### src/rtl/spi_ram_pkg.sv
// Shared definitions for the SPI RAM master: opcodes, word widths and
// FSM state encodings.
package spi_ram_pkg;

   localparam logic [1:0] OP_WR_ADDR = 2'b00;
   localparam logic [1:0] OP_WR_DATA = 2'b01;
   localparam logic [1:0] OP_RD_ADDR = 2'b10;
   localparam logic [1:0] OP_RD_DATA = 2'b11;

   localparam int CMD_W  = 10;
   localparam int DATA_W = 8;

   typedef enum logic [2:0] {
      IDLE       = 3'd0,
      SETUP      = 3'd1,
      SHIFT_OUT  = 3'd2,
      TURNAROUND = 3'd3,
      SHIFT_IN   = 3'd4,
      GAP        = 3'd5
   } state_t;

endpackage

### src/rtl/spi_ram_master_bit_counter.sv
// Loadable down-counter with a terminal flag; times every multi-cycle
// phase of the SPI frame.
// Ports:
//   clk, rst_n  - clock, async active-low reset
//   i_load      - load i_load_val (has priority over i_dec)
//   i_load_val  - value to load (phase length minus one)
//   i_dec       - decrement by one
//   o_tc        - count is zero (last cycle of the phase)
module spi_bit_counter #(
   parameter int W = 4
) (
   input  logic         clk,
   input  logic         rst_n,
   input  logic         i_load,
   input  logic [W-1:0] i_load_val,
   input  logic         i_dec,
   output logic         o_tc
);

   logic [W-1:0] r_count;

   always_ff @(posedge clk or negedge rst_n) begin
      if (!rst_n) begin
         r_count <= '0;
      end else if (i_load) begin
         r_count <= i_load_val;
      end else if (i_dec) begin
         r_count <= r_count - 1'b1;
      end
   end

   assign o_tc = (r_count == '0);

endmodule

### src/rtl/spi_ram_master.sv
// SPI master for the 10-bit command / 8-bit readback RAM link. Frames one
// command per transaction on SS_n/MOSI (MSB first) on the system clock and,
// for read-data commands, captures the 8-bit reply from MISO.
// Ports:
//   clk, rst_n          - system clock, async active-low reset
//   cmd_valid/ready     - command handshake (ready only in IDLE)
//   cmd_data[9:0]       - {opcode, payload}
//   rd_valid, rd_data   - one-cycle pulse with the returned byte
//   busy                - !cmd_ready
//   SS_n, MOSI, MISO    - serial link (SS_n and MOSI are registered)
module spi_ram_master
   import spi_ram_pkg::*;
#(
   parameter int TA_CYCLES      = 2,
   parameter int GAP_CYCLES     = 1,
   parameter int MISO_LSB_FIRST = 0
) (
   input  logic              clk,
   input  logic              rst_n,
   input  logic              cmd_valid,
   output logic              cmd_ready,
   input  logic [CMD_W-1:0]  cmd_data,
   output logic              rd_valid,
   output logic [DATA_W-1:0] rd_data,
   output logic              busy,
   output logic              SS_n,
   output logic              MOSI,
   input  logic              MISO
);

   // Phase lengths are loaded as (length - 1); TA and GAP wrap at 3 bits.
   localparam logic [2:0] TA3     = 3'(TA_CYCLES);
   localparam logic [3:0] TA_LD   = {1'b0, 3'(TA_CYCLES - 1)};
   localparam logic [3:0] GAP_LD  = {1'b0, 3'(GAP_CYCLES - 1)};
   localparam logic [3:0] OUT_LD  = 4'(CMD_W - 1);
   localparam logic [3:0] IN_LD   = 4'(DATA_W - 1);

   state_t              r_state, w_next;
   logic [CMD_W-1:0]    r_sh;
   logic [1:0]          r_op;
   logic [DATA_W-1:0]   r_rx, w_rx_next;
   logic                r_ss_n, r_mosi, r_rd_valid;
   logic [DATA_W-1:0]   r_rd_data;

   logic                w_ss_n_nxt, w_mosi_nxt;
   logic                w_sh_load, w_sh_shift, w_rx_shift, w_rd_done;
   logic                w_cnt_load, w_cnt_dec, w_cnt_tc;
   logic [3:0]          w_cnt_val;

   spi_bit_counter #(.W(4)) u_cnt (
      .clk        (clk),
      .rst_n      (rst_n),
      .i_load     (w_cnt_load),
      .i_load_val (w_cnt_val),
      .i_dec      (w_cnt_dec),
      .o_tc       (w_cnt_tc)
   );

   assign w_rx_next = (MISO_LSB_FIRST != 0) ? {MISO, r_rx[DATA_W-1:1]}
                                            : {r_rx[DATA_W-2:0], MISO};

   always_ff @(posedge clk or negedge rst_n) begin
      if (!rst_n) begin
         r_state <= IDLE;
      end else begin
         r_state <= w_next;
      end
   end

   // Next state plus the values SS_n/MOSI must show in the next cycle,
   // so both pins come straight from flops.
   always_comb begin
      w_next     = r_state;
      w_ss_n_nxt = 1'b1;
      w_mosi_nxt = 1'b0;
      w_sh_load  = 1'b0;
      w_sh_shift = 1'b0;
      w_rx_shift = 1'b0;
      w_rd_done  = 1'b0;
      w_cnt_load = 1'b0;
      w_cnt_val  = '0;
      w_cnt_dec  = 1'b0;
      case (r_state)
         IDLE: begin
            if (cmd_valid) begin
               w_next     = SETUP;
               w_sh_load  = 1'b1;
               w_ss_n_nxt = 1'b0;
               w_mosi_nxt = cmd_data[CMD_W-1];
            end
         end
         SETUP: begin
            // cmd[9] is presented twice: once here, once as the first shift bit.
            w_next     = SHIFT_OUT;
            w_cnt_load = 1'b1;
            w_cnt_val  = OUT_LD;
            w_ss_n_nxt = 1'b0;
            w_mosi_nxt = r_sh[CMD_W-1];
            w_sh_shift = 1'b1;
         end
         SHIFT_OUT: begin
            if (w_cnt_tc) begin
               if (r_op == OP_RD_DATA) begin
                  w_ss_n_nxt = 1'b0;
                  w_cnt_load = 1'b1;
                  if (TA3 == 3'd0) begin
                     w_next    = SHIFT_IN;
                     w_cnt_val = IN_LD;
                  end else begin
                     w_next    = TURNAROUND;
                     w_cnt_val = TA_LD;
                  end
               end else begin
                  w_next     = GAP;
                  w_cnt_load = 1'b1;
                  w_cnt_val  = GAP_LD;
               end
            end else begin
               w_cnt_dec  = 1'b1;
               w_ss_n_nxt = 1'b0;
               w_mosi_nxt = r_sh[CMD_W-1];
               w_sh_shift = 1'b1;
            end
         end
         TURNAROUND: begin
            w_ss_n_nxt = 1'b0;
            if (w_cnt_tc) begin
               w_next     = SHIFT_IN;
               w_cnt_load = 1'b1;
               w_cnt_val  = IN_LD;
            end else begin
               w_cnt_dec = 1'b1;
            end
         end
         SHIFT_IN: begin
            w_rx_shift = 1'b1;
            if (w_cnt_tc) begin
               w_next     = GAP;
               w_cnt_load = 1'b1;
               w_cnt_val  = GAP_LD;
               w_rd_done  = 1'b1;
            end else begin
               w_cnt_dec  = 1'b1;
               w_ss_n_nxt = 1'b0;
            end
         end
         GAP: begin
            if (w_cnt_tc) begin
               w_next = IDLE;
            end else begin
               w_cnt_dec = 1'b1;
            end
         end
         default: w_next = IDLE;
      endcase
   end

   always_ff @(posedge clk or negedge rst_n) begin
      if (!rst_n) begin
         r_ss_n     <= 1'b1;
         r_mosi     <= 1'b0;
         r_sh       <= '0;
         r_op       <= '0;
         r_rx       <= '0;
         r_rd_valid <= 1'b0;
         r_rd_data  <= '0;
      end else begin
         r_ss_n     <= w_ss_n_nxt;
         r_mosi     <= w_mosi_nxt;
         r_rd_valid <= w_rd_done;
         if (w_sh_load) begin
            r_sh <= cmd_data;
            r_op <= cmd_data[CMD_W-1:CMD_W-2];
         end else if (w_sh_shift) begin
            r_sh <= {r_sh[CMD_W-2:0], 1'b0};
         end
         if (w_rx_shift) begin
            r_rx <= w_rx_next;
         end
         // The final MISO bit is folded in directly so rd_data lands in the
         // first GAP cycle together with rd_valid.
         if (w_rd_done) begin
            r_rd_data <= w_rx_next;
         end
      end
   end

   assign cmd_ready = (r_state == IDLE);
   assign busy      = ~cmd_ready;
   assign SS_n      = r_ss_n;
   assign MOSI      = r_mosi;
   assign rd_valid  = r_rd_valid;
   assign rd_data   = r_rd_data;

endmodule
### config.mk
export PLATFORM = ihp-sg13g2
export DESIGN_NAME = spi_ram_master
export DESIGN_NICKNAME = d
export VERILOG_FILES = /design/src/rtl/spi_ram_pkg.sv /design/src/rtl/spi_ram_master_bit_counter.sv /design/src/rtl/spi_ram_master.sv
export SDC_FILE = /design/constraint.sdc
export NUM_CORES = 1
export LEC_CHECK = 0
export BUFFER_PORTS_ARGS = -buffer_cell sg13g2_buf_2
export CORE_AREA = 20 20 98 101
export CTS_BUF_LIST = sg13g2_buf_8
export DETAILED_ROUTE_END_ITERATION = 16
export DIE_AREA = 0 0 118 121
export GPL_ROUTABILITY_DRIVEN = 0
export PLACE_DENSITY = 0.78
export RECOVER_POWER = 50
export SLEW_MARGIN = 40
export SYNTH_ARGS = -nofsm -noshare
export SYNTH_HDL_FRONTEND = slang
export SYNTH_SLANG_ARGS = --single-unit
### constraint.sdc
create_clock -name clk -period 2.8 [get_ports clk]
set_clock_uncertainty 0.1 [all_clocks]
set_input_delay 0.28 -clock clk [delete_from_list [all_inputs] [get_ports clk]]
set_output_delay 0.28 -clock clk [all_outputs]
set_load 0.05 [all_outputs]
# == Yosys cells after proc, flatten, opt, wreduce, memory -nomap -nowiden ==
# Cells that the tools add are included.
# classes
reduce_logical,8
bitwise_logic,1
eq_ne,11
n_mux,31
addsub,1
# op_table
cell,n
$mux 3,7
$mux 10,2
$pmux 3 s6,1
$mux 1,14
$pmux 4 s3,1
$mux 4,2
$ne 2x1->1 const B,4
$eq 3x2->1 const B,2
$eq 3x3->1 const B,2
$reduce_and 5->1,1
$logic_not 4->1,1
$pmux 1 s2,2
$pmux 1 s4,1
$reduce_bool 2->1,2
$reduce_or 4->1,1
$sub 4x1->4 const B,1
$eq 3x1->1 const B,1
$logic_not 3->1,1
$pmux 1 s3,1
$reduce_or 3->1,1
$eq 2x2->1 const B,1
$ne 2x2->1 const B,1
$reduce_or 2->1,1
$not 1->1,1
# totals
output_inout_bits,13
wordCells,61
input_bits,14
regBits,37

# == Longest topological paths before layout ==
# Gate-level depths: netlist of the first run.
# depth
word_depth,5
depth_mapped,6
ltp_nobuf,4

# == Cells and area by module ==
# From an unflattened synthesis of the first run, not the netlist that was laid out.
# unflattened
cells_unflattened,151
hier_area_um2,3216.9
# by_module_without_submodules
mod,instances,cells_each,area_each_um2
spi_ram_master,1,126,2792.3
spi_bit_counter,1,25,424.6

# == Least setup slack after synthesis of the first run ==
# Ideal clock, no wire load.
# synth_timing
kind,reg2reg
startpoint,register r_state[1]
endpoint,register r_sh[3]
path_slack_ps,1481
path_stages_with_launch,6
n_path_buf,1
t_arrival_ps,1097
setup_time_ps,122
path_cell_list,dfrbpq_1 > nor3_2 > nand2_2 > buf_4 > mux2_1 > mux2_1
# synth_via
elab_chain_len,3
# synth_lines
item,line,rtl
start: declaration,spi_ram_master.sv:38,"state_t r_state, w_next;"
start signal: assignment,spi_ram_master.sv:66,r_state <= w_next;
$logic_not 3->1 (*),n/a,
named net cmd_ready,spi_ram_master.sv:21,"output logic cmd_ready,"
$mux 1 (*),spi_ram_master.sv:83,case (r_state)
$mux 10 / $reduce_bool 2->1 (equally long branches),n/a,
end signal: assignment,spi_ram_master.sv:172,r_sh <= cmd_data;
end signal: assignment,spi_ram_master.sv:175,"r_sh <= {r_sh[CMD_W-2:0], 1'b0};"
end: declaration,spi_ram_master.sv:39,logic [CMD_W-1:0] r_sh;
# The timed path passes the listed nets; every way through them passes the cells marked *.
# A chain may end at the register's enable or synchronous reset.

# == Worst setup path after layout of the first run ==
# layout_timing
startpoint,register u_cnt.r_count[2]
endpoint,register r_sh[9]
# layout_via
elab_chain_len,4
# layout_lines
item,line,rtl
start: declaration,spi_ram_master_bit_counter.sv:20,logic [W-1:0] r_count;
start signal: assignment,spi_ram_master_bit_counter.sv:26,r_count <= i_load_val;
start signal: assignment,spi_ram_master_bit_counter.sv:28,r_count <= r_count - 1'b1;
$logic_not 4->1,spi_ram_master_bit_counter.sv:32,assign o_tc = (r_count == '0);
$mux 1,spi_ram_master.sv:102,if (w_cnt_tc) begin
$pmux 1 s2,spi_ram_master.sv:83,
$reduce_bool 2->1 (no source line),n/a,
# No other way between the ends.

==> results of run 1 <==
-- worst paths after layout --
| kind | startpoint | endpoint | slack, ns |
|---|---|---|---|
| worst max-delay path | u_cnt.r_count[2]$_DFFE_PN0P_ | r_sh[9]$_DFFE_PN0P_ | 1.17 |
| worst min-delay path | MISO | rd_data[0]$_DFFE_PN0P_ | 0.21 |
| worst max register to register | u_cnt.r_count[2]$_DFFE_PN0P_ | r_sh[9]$_DFFE_PN0P_ | 1.17 |
| worst min register to register | rd_data[5]$_DFFE_PN0P_ | rd_data[5]$_DFFE_PN0P_ | 0.21 |
| max in group asynchronous | rst_n | r_sh[1]$_DFFE_PN0P_ | 1.78 |
| min in group asynchronous | rst_n | r_sh[7]$_DFFE_PN0P_ | 0.31 |
-- sequential cells by signal (all words and copies together) (netlist names) --
| register | count |
|---|---|
| rd_data | 8 |
| rd_valid | 1 |
| MOSI | 1 |
| r_rx | 7 |
| SS_n | 1 |
| u_cnt.r_count | 4 |
| r_state | 3 |
| r_op | 2 |
| r_sh | 10 |
-- power by group --
group	switching (W)	internal [W]
sequential	0.0000768	0.000943
combinational	0.000303	0.000284
clock	0.000136	0.000239
total	0.000516	0.00147
-- logic make-up after synthesis --
kind of cell           synth area share, %
buffers and inverters                4.896
muxes                                19.70
AOI/OAI and AO/OA                    7.031
and+or+nand+nor                      12.16
DFF                                  56.22
-- metal layers --
metal | part of all wire (%) | track usage, % | routed length (um)
Metal2 | 54 | 14.18 | 2685
Metal4 | 2.4 | 0 | 117
Metal5 | 0 | 0 | 0
Metal3 | 43 | 7.681 | 2142
-- per-stage QoR --
step	area, um2	setup slack, ns	util, %	instances
after floorplan	3224	1.481	-	152
after global placement	3431	1.246	58.36	183
after detailed placement	3431	1.176	58.36	183
after CTS	3660	1.169	62.25	195
after global routing	3638	1.079	61.88	195
final	3638	1.165	61.88	195
-- layout make-up --
type	count	area [um2]	share of cell area [%]
multi-input cells	101	1254	34.46
flip-flops and latches	37	1813	49.83
inverters	5	27.22	0.7481
clock buffers	9	212.3	5.835
clock inverters	3	16.33	0.4489
repair buffers	40	315.7	8.678
-- placed cells by master, fill, tap and decap left out, drive strengths merged, types with 2 or more instances in the layout --
master	count
a21o	2
a21oi	6
a22oi	3
buf	49
dfrbpq	37
inv	8
mux2	35
nand2	11
nand3	3
nor2	10
nor2b	4
nor3	6
nor4	3
o21ai	11
or2	3
-- worst register-to-register path: cells and delay by family, from the launching register on --
kind,cells,stage delay (ns)
simple gates,2,0.47
mux,1,0.20
buf+inv,1,0.24
compound gates,1,0.25
flops,1,0.24
==> impl_results.md, run 1 <==
* Status: finished, final reports clean
* CTS resizes at 0
* Layout Nets at 208
* DP HPWL at 3917 um
* Max-fanout violation count at 0
* WL per Instance at 25.36 um
* CP delay by family, top: simple AND/OR/NAND/NOR gates
* Via count at 1,198
* Worst slew pin tran at 0.4037 ns
* Share of cells above drive strength 1 at 14.87%
* Synthesized flop and latch total at 37
* Antenna-violating nets left at 0
* YS warnings at 1
* Critical Path Stages at 5
* Critical path's slowest cell: nor4_2
* Req. time, crit path at 2.75 ns
* Top-count cell post-synth: dfrbpq_1
* Worst setup SP type: flip-flop
* Top cells by count, synth: dfrbpq_1 (37), mux2_1 (35), o21ai_1 (11)
* GR Overflow Total at 0
* Kind of end point of the critical path: flip-flop
* Critical Path AT at 1.58 ns
* Vias per inst at 6.144
* Pins Over Slew Limit at 0
* CTS Buf Count at 9
* Via count of the first global-routing pass at 1,285
* WP buf/inv at 1
* Die width at 118 um
* Final worst path period share at 58.38%
* Initial core utilization at 54.85%
* N_diodes at 0
* Synth top area cells: dfrbpq_1 (56%), mux2_1 (20%), o21ai_1 (3.1%), nand2_1 (2.3%), buf_8 (2.2%)
* Clk buf depth at 2
* CTS Hold Bufs at 0
* CORE AREA at 5879 um2
* Gr usage total at 5.229%
* Std cell rows at 20
* Netlist cell types at 28
* CP Cell Sequence: nor4_2 -> nor2_2 -> a22oi_1 -> buf_1 -> mux2_1
* Prevailing post-synth register cell: dfrbpq_1
* Netlist Area Pre-Place at 3224 um2
* Crit path time final at 1.635 ns
* Fillers at 286
* Root Driver: buf_8
* Post-synth net total at 166
* Fin Setup TNS at 0 ns
* Setup Viol. Count Final at 0
* Leak at 165.2 nW
* RSZ-0062 raised after global routing: no
* Worst path max stage delay at 0.37 ns
* Die area at 14,280 um2
* Sequential area share after synthesis at 56.22%
* Overall die height at 121 um
* Ports at 27
* Hold path depth at 2
* Worst Hold Class: in2reg
* Drt drc at 0
* Maximum vdd drop at 0.004313 V
* N_taps at 0
* Number of clock sinks at 37
* Synth top area share at 56.22%
* Post-synth top area cell: dfrbpq_1
* Min Hold Slack at 0.2105 ns
* Initial DRC count at 93
* Rel. slew slack at 83.90%
* Critical path class: reg2reg
* R2R cell count at 5
* CTS tree: done
* Routed WL at 4945 um
* Pwr dens at 544.7 nW/um2
* Port Buffers at 26
* Initial antenna violation count at 0
* Tot Pwr at 0.001982 W
* Worst skew pair latency at 0.17 ns
* Pin count of the biggest net entering global routing at 9
* Final Hold Viols at 0
* Post-CTS Setup Inserts at 0
* Max FO, Critical Path at 8
* Clk slew on worst S/H paths at 0.03 ns
* Post-Syn Area per Cell at 21.21 um2
* Area Overhead vs Synth at 12.83%
* CTS H-tree lvls at 3
* First-pass GRT wire length at 8056 um
* Synth Instances at 152
* Max Cap Viol at 0
* Pre-antenna DRT Iters at 4
* Max Clock Freq at 0.6118 GHz
(Power assumes the default switching activity.)
==> inputs of run 2 (changes only) <==
ABC_AREA = 1   (was default)
CORE_AREA = 20 20 97 100   (was 20 20 98 101)
DIE_AREA = 0 0 117 120   (was 0 0 118 121)
clock period = 1.6 ns   (was 2.8 ns; I/O delays follow)
==> run 2 against run 1 <==
Net effect:
- combinational power is 120% higher
- die area is 1.7% lower
- highest routed layer unchanged
- utilization is 0.74 points higher
- synthesized cell count is 30% higher
- total power is 99% higher
- flip-flop and latch count stayed put
==> impl_results.md, run 2 <==
* Synth Instances at 198 (+30%)
* Post-synth net total at 212 (+28%)
* Synth top area cells: dfrbpq_1 (58%), nand2_1 (8.6%), o21ai_1 (8.1%), a21oi_1 (5.2%), nor2_1 (4.4%)
* Vias per inst at 5.388 (-12%)
* Netlist Area Pre-Place at 3130 um2 (-2.9%)
* Critical path class: reg2reg
* Dpl ws at 0.2907 ns (-0.8856 ns)
* Overall die height at 120 um (-0.83%)
* CTS Buf Count at 9 (unchanged)
* Metal4 WL at 70 um (-40%)
* CTS resizes at 0 (unchanged)
* Top routing layer in use: Metal4
* Final worst path period share at 81.77% (+23 points)
* Gr usage total at 5.037% (-0.19 points)
* Kind of end point of the critical path: flip-flop
* Via count of the first global-routing pass at 1,397 (+8.7%)
* Pins Over Slew Limit at 0 (unchanged)
* Setup Viol. Count Final at 0 (unchanged)
* Pre-antenna DRT Iters at 4 (unchanged)
* Max FFs per register at 10 (unchanged)
* Crit path time final at 1.308 ns (-0.3261 ns)
* Initial antenna violation count at 0 (unchanged)
* CTS Hold Bufs at 0 (unchanged)
* Max Clock Freq at 0.7643 GHz (+25%)
* Max Cap Viol at 0 (unchanged)
* Post-CTS Setup Inserts at 0 (unchanged)
* Worst path max stage delay at 0.24 ns (-0.13 ns)
* Synthesized flop and latch total at 37 (unchanged)
* Worst slew pin tran at 0.2588 ns (-0.1449 ns)
* WL per Instance at 18.53 um (-27%)
* Max-fanout violation count at 0 (unchanged)
* RSZ-0062 raised after global routing: no
* Tot Pwr at 0.003939 W (+99%)
* Post-synth top area cell: dfrbpq_1
* Share of cells above drive strength 1 at 16.33% (+1.5 points)
* Routed WL at 4540 um (-8.2%)
* Status: finished, final reports clean
* CORE AREA at 5806 um2 (-1.2%)
* Critical path's slowest cell: nand3_1
* GR Overflow Total at 0 (unchanged)
* Die width at 117 um (-0.85%)
* Die area at 14,040 um2 (-1.7%)
* Layout Cells excl Fill at 245 (+26%)
* CTS H-tree lvls at 3 (unchanged)
* Final Hold Viols at 0 (unchanged)
* Max FO, Critical Path at 8 (unchanged)
* CP Cell Sequence: nor2_2 -> nand3_1 -> a21oi_2 -> nand2_2 -> buf_1 -> nor2_1 -> a21oi_1
* Req. time, crit path at 1.54 ns (-1.21 ns)
* Largest Register: r_sh
* YS warnings at 1 (unchanged)
* Rel. slew slack at 89.68% (+5.8 points)
* Post-Syn Area per Cell at 15.81 um2 (-25%)
* Hold path depth at 3 (+1)
* Pwr dens at 1083 nW/um2 (+99%)
* Finished Core Util at 62.63% (+0.74 points)
* R2R cell count at 7 (+2)
* Critical Path AT at 1.25 ns (-0.33 ns)
* Worst Hold Class: in2reg
* Area Overhead vs Synth at 16.17%
* Fin Setup TNS at 0 ns (unchanged)
* Top cells by count, synth: dfrbpq_1 (37), nand2_1 (37), o21ai_1 (28)
* N_taps at 0 (unchanged)
* Leak at 156.0 nW (-5.6%)
* Worst setup SP type: flip-flop
* Fin worst setup slack at 0.2916 ns (-0.8739 ns)
* Netlist cell types at 23 (-18%)
* N_diodes at 0 (unchanged)
* CTS tree: done
* Placed Cells at 233 (+27%)
* DP HPWL at 3604 um (-8.0%)
* WL Metal2 at 2458 um (-8.5%)
* Antenna-violating nets left at 0 (unchanged)
* Via count at 1,320 (+10%)
* Root Driver: buf_8
* Drt drc at 0 (unchanged)
* Initial core utilization at 53.91% (-0.94 points)
* Pin count of the biggest net entering global routing at 9 (unchanged)
* Layout Nets at 258 (+24%)
* First-pass GRT wire length at 7675 um (-4.7%)
* Sequential area share after synthesis at 57.91% (+1.7 points)
* Clk buf depth at 2 (unchanged)
* Std cell rows at 20 (unchanged)
* Prevailing post-synth register cell: dfrbpq_1
* Number of clock sinks at 37 (unchanged)
* Maximum vdd drop at 0.007813 V (+81%)
* Metal3 wire len at 2010 um (-6.2%)
* Synth top area share at 57.91% (+1.7 points)
* Most frequent cells in the layout: dfrbpq_1 (37), nand2_1 (37), inv_1 (28), o21ai_1 (28), buf_1 (20)
* Port Buffers at 26 (unchanged)
* Ports at 27 (unchanged)
* Clk slew on worst S/H paths at 0.03 ns (about the same)
* Initial DRC count at 71 (-24%)
* Worst skew pair latency at 0.17 ns (about the same)
==> run 2: cell count changes in the layout (fill, tap and decap cells not counted), moves of 3 or more <==
cell | previous run | this run
mux2_1 | 35 | 1
nand2_1 | 10 | 37
inv_1 | 8 | 28
o21ai_1 | 11 | 28
a21oi_1 | 6 | 18
nor2_1 | 9 | 19
buf_1 | 26 | 20
buf_2 | 14 | 19
a22oi_1 | 3 | 0
inv_2 | 0 | 3
nand2b_1 | 1 | 4
nand3_1 | 3 | 6
==> run 2: area by class of cell <==
cell class,instances,area [um2]
Multi-Input combinational cell,128,1109
Timing Repair Buffer,39,317.5
Clock buffer,9,212.3
Fill cell,305,2170
Sequential cell,37,1813
Clock inverter,3,16.33
Inverter,29,168.7
==> run 2: report_power, final <==
group | switching (W) | internal, W | total [W]
logic | 0.000848 | 0.000428 | 0.00128
registers | 0.000140 | 0.00187 | 0.00201
clock network | 0.000236 | 0.000418 | 0.000654
total | 0.00122 | 0.00272 | 0.00394
==> run 2: cell families (layout without fill, tap and decap cells) <==
kind of cell,Yosys count,count (layout),synth area share (%)
and+or+nand+nor,77,77,19.71
muxes,1,1,0.5797
xor gates and xnor gates,2,2,0.9275
DFF,37,37,57.91
AOI/OAI and AO/OA,48,48,14.20
buffers and inverters,33,80,6.667
==> run 2: path summary, 6_finish.rpt <==
path / end / start / slack (ns)
max in group asynchronous: SS_n$_DFF_PN1_ / rst_n / 0.81
worst min register to register: r_rx[1]$_DFFE_PN0P_ / r_rx[0]$_DFFE_PN0P_ / 0.18
min in group asynchronous: r_rx[1]$_DFFE_PN0P_ / rst_n / 0.20
worst max-delay path: r_sh[5]$_DFFE_PN0P_ / u_cnt.r_count[0]$_DFFE_PN0P_ / 0.29
worst min-delay path: r_sh[0]$_DFFE_PN0P_ / cmd_data[0] / 0.06
worst max register to register: r_sh[5]$_DFFE_PN0P_ / u_cnt.r_count[0]$_DFFE_PN0P_ / 0.29
==> run 2: per-layer routing <==
metal / vias up / global-route usage (%)
Metal1: 760 / -
Metal2: 544 / 13.26
Metal3: 16 / 7.688
Metal4: 0 / 0
Metal5: - / 0
==> run 2: critical path, delay by kind of cell (launching register included) <==
| family | cells | cell delay [ns] |
|---|---|---|
| AOI/OAI and AO/OA | 2 | 0.18 |
| buffers and inverters | 1 | 0.17 |
| DFF | 1 | 0.20 |
| and+or+nand+nor | 4 | 0.54 |
==> run 2: stage by stage <==
stage | hold WS, ns | area, um2
after global placement | 0.1745 | 3420
after floorplan | 0.1570 | 3130
after detailed placement | 0.1811 | 3420
final | 0.06429 | 3636
after global routing | 0.05989 | 3636
after CTS | 0.05692 | 3649
==> inputs of run 3 (changes only) <==
CORE_AREA = 20 20 99 102   (was 20 20 97 100)
DIE_AREA = 0 0 119 122   (was 0 0 117 120)
PLACE_DENSITY = 0.77   (was 0.78)
clock period = 1.1 ns   (was 1.6 ns; I/O delays follow)
==> run 3 against run 2 <==
Net effect:
- the run now ends with setup timing unresolved
- fmax up 18%
- global-route usage rose by 0.40 points
- register-to-register slack got worse by 0.30 ns
- critical path type unchanged
==> impl_results.md, run 3 (same netlist as run 2, synthesis figures left out) <==
* Status: finished, violations left
* Area Overhead vs Synth at 31.77%
* Most common cell after layout, fill and taps aside: buf_1
* RSZ-0062 raised after global routing: yes
* CTS H-tree lvls at 3 (unchanged)
* Initial core utilization at 52.59% (-1.3 points)
* Ports at 27 (unchanged)
* Initial antenna violation count at 0 (unchanged)
* Max FFs per register at 10 (unchanged)
* Reg2reg setup slack at -0.009 ns (-0.30 ns)
* Port Buffers at 26 (unchanged)
* DP HPWL at 3944 um (+9.5%)
* Fillers at 297 (-2.6%)
* Via count of the first global-routing pass at 1,559 (+12%)
* Placed Cells at 258 (+11%)
* Via count at 1,487 (+13%)
* Final worst path period share at 100.8% (+19 points)
* Violated checks: setup timing
* Crit path top cell by count: buf_1
* Req. time, crit path at 1.05 ns (-0.49 ns)
* Number of clock sinks at 37 (unchanged)
* Max Cap Viol at 0 (unchanged)
* CTS Buf Count at 9 (unchanged)
* GR Overflow Total at 0 (unchanged)
* Worst r2r src: u_cnt.r_count[0]$_DFFE_PN0P_
* Pwr dens at 1543 nW/um2 (+42%)
* Share of total power in sequential cells at 46.1% (-4.9 points)
* Worst slew pin tran at 0.2393 ns (-0.01946 ns)
* Comb power frac at 38.3% (+5.9 points)
* Initial DRC count at 105 (+48%)
* Max Clock Freq at 0.9019 GHz (+18%)
* Share of cells above drive strength 1 at 30.88% (+15 points)
* CORE AREA at 5951 um2 (+2.5%)
* Largest Register: r_sh
* Kind of end point of the critical path: flip-flop
* Vias per inst at 5.218 (-3.2%)
* Pre-antenna DRT Iters at 4 (unchanged)
* Tot Pwr at 0.006365 W (+62%)
* CP Cell Sequence: nor2_2 -> nand3_1 -> buf_1 -> nor2b_2 -> buf_1 -> mux2_1
* Finished Core Util at 69.30% (+6.7 points)
* Clk buf depth at 2 (unchanged)
* Dpl ws at -0.06190 ns (-0.3526 ns)
* CTS tree: done
* Worst hold start: cmd_data[0]
* Pin count of the biggest net entering global routing at 9 (unchanged)
* Drt drc at 0 (unchanged)
* Antenna-violating nets left at 0 (unchanged)
* Layout Cells excl Fill at 285 (+16%)
* Maximum vdd drop at 0.01637 V (+110%)
* N_taps at 0 (unchanged)
* Final Hold Viols at 0 (unchanged)
* Clk slew on worst S/H paths at 0.03 ns (about the same)
* Routed WL at 5425 um (+19%)
* Fin Setup TNS at -0.01596 ns (-0.01596 ns)
* Hold path depth at 3 (unchanged)
* Std cell rows at 20 (unchanged)
* Worst setup SP type: flip-flop
* Critical path class: reg2reg
* Fin worst setup slack at -0.008773 ns (-0.3004 ns)
* Crit path time final at 1.109 ns (-0.1996 ns)
* Worst skew pair latency at 0.17 ns (about the same)
* First-pass GRT wire length at 8683 um (+13%)
* Hold endpoint: r_sh[0]$_DFFE_PN0P_
* N_diodes at 0 (unchanged)
* Pins Over Slew Limit at 0 (unchanged)
* Clock network fraction of design power at 15.6% (-1.0 points)
* Gr usage total at 5.433% (+0.40 points)
* P_int at 0.004330 W (+59%)
* Critical path's slowest cell: dfrbpq_2
* Max-fanout violation count at 0 (unchanged)
* Die area at 14,520 um2 (+3.4%)
* Net Sw Power at 0.002035 W (+66%)
* Root Driver: buf_8
* Layout Nets at 294 (+14%)
* Overall die height at 122 um (+1.7%)
* WL per Instance at 19.04 um (+2.7%)
* Rel. slew slack at 90.46% (+0.78 points)
* Reg2reg end: rd_data[0]$_DFFE_PN0P_
* Max FO, Critical Path at 6 (-2)
* Leak at 141.4 nW (-9.4%)
* R2R cell count at 6 (-1)
* Setup Viol. Count Final at 2 (+2)
* Critical Path AT at 1.06 ns (-0.19 ns)
* Worst path max stage delay at 0.18 ns (-0.06 ns)
* Die width at 119 um (+1.7%)
* Worst Hold Class: in2reg
* Net Sw Frac at 31.97% (+0.91 points)
* Most frequent cells in the layout: buf_1 (36), dfrbpq_1 (32), inv_1 (31), nand2_1 (31), buf_2 (31)
==> run 3: metrics by stage <==
step / hold slack [ns] / instance area [um2]
after floorplan: 0.1070 / 3179
final: 0.01376 / 4124
after detailed placement: 0.1807 / 3660
after global placement: 0.1740 / 3660
after CTS: 0.01038 / 3977
after global routing: 0.008298 / 4124
==> run 3: worst max path at each step <==
stage | from | endpoint | slack [ns] | cells past startpoint
finish | u_cnt.r_count[0]$_DFFE_PN0P_ | rd_data[0]$_DFFE_PN0P_ | -0.009 | 6
global route | u_cnt.r_count[0]$_DFFE_PN0P_ | u_cnt.r_count[1]$_DFFE_PN0P_ | -0.08 | 10
CTS | u_cnt.r_count[1]$_DFFE_PN0P_ | rd_data[2]$_DFFE_PN0P_ | 0.005 | 7
detailed placement | r_state[2]$_DFFE_PN0P_ | u_cnt.r_count[1]$_DFFE_PN0P_ | -0.06 | 8
global placement | r_state[2]$_DFFE_PN0P_ | u_cnt.r_count[1]$_DFFE_PN0P_ | -0.05 | 8
floorplan | r_state[1]$_DFFE_PN0P_ | r_sh[7]$_DFFE_PN0P_ | -0.15 | 8
==> run 3: repair_timing <==
action	4_1_cts	5_1_grt
hold buffers	0	0
endpoints found under the setup margin	22	29
pin swaps	3	7
resized for setup	8	23
setup buffers	3	8
==> run 3: cell type report <==
cell class	instances	area (um2)	share of cell area [%]
clock buffers	9	212.3	5.147
clock inverters	7	38.10	0.9239
inverters	29	177.8	4.311
multi-input cells	128	1207	29.26
flip-flops and latches	37	1822	44.17
repair buffers	75	667.7	16.19
==> run 3: worst max-delay path, delay by kind of cell, from the launching register on <==
| family | cells | cell delay (ns) |
|---|---|---|
| flip-flops | 1 | 0.18 |
| multiplexers | 1 | 0.15 |
| AND/OR/NAND/NOR | 3 | 0.34 |
| buffers and inverters | 2 | 0.22 |
==> run 3: layer usage <==
layer / share of wire [%] / vias to the layer above / global-route usage [%] / wire (um)
Metal5: 0 / - / 0 / 0
Metal4: 2.7 / 0 / 0 / 144
Metal3: 41 / 28 / 8.313 / 2219
Metal2: 56 / 627 / 14.30 / 3062
Metal1: - / 832 / - / -
==> run 3: power groups by stage <==
stage / combinational (W) / clock [W] / sequential, W
2_1_floorplan: 0.00126 / 0 / 0.00319
3_3_place_gp: 0.00211 / 0 / 0.00293
3_5_place_dp: 0.00217 / 0 / 0.00294
4_1_cts: 0.00226 / 0.00101 / 0.00293
5_1_grt: 0.00271 / 0.00107 / 0.00297
6_report: 0.00244 / 0.000994 / 0.00293
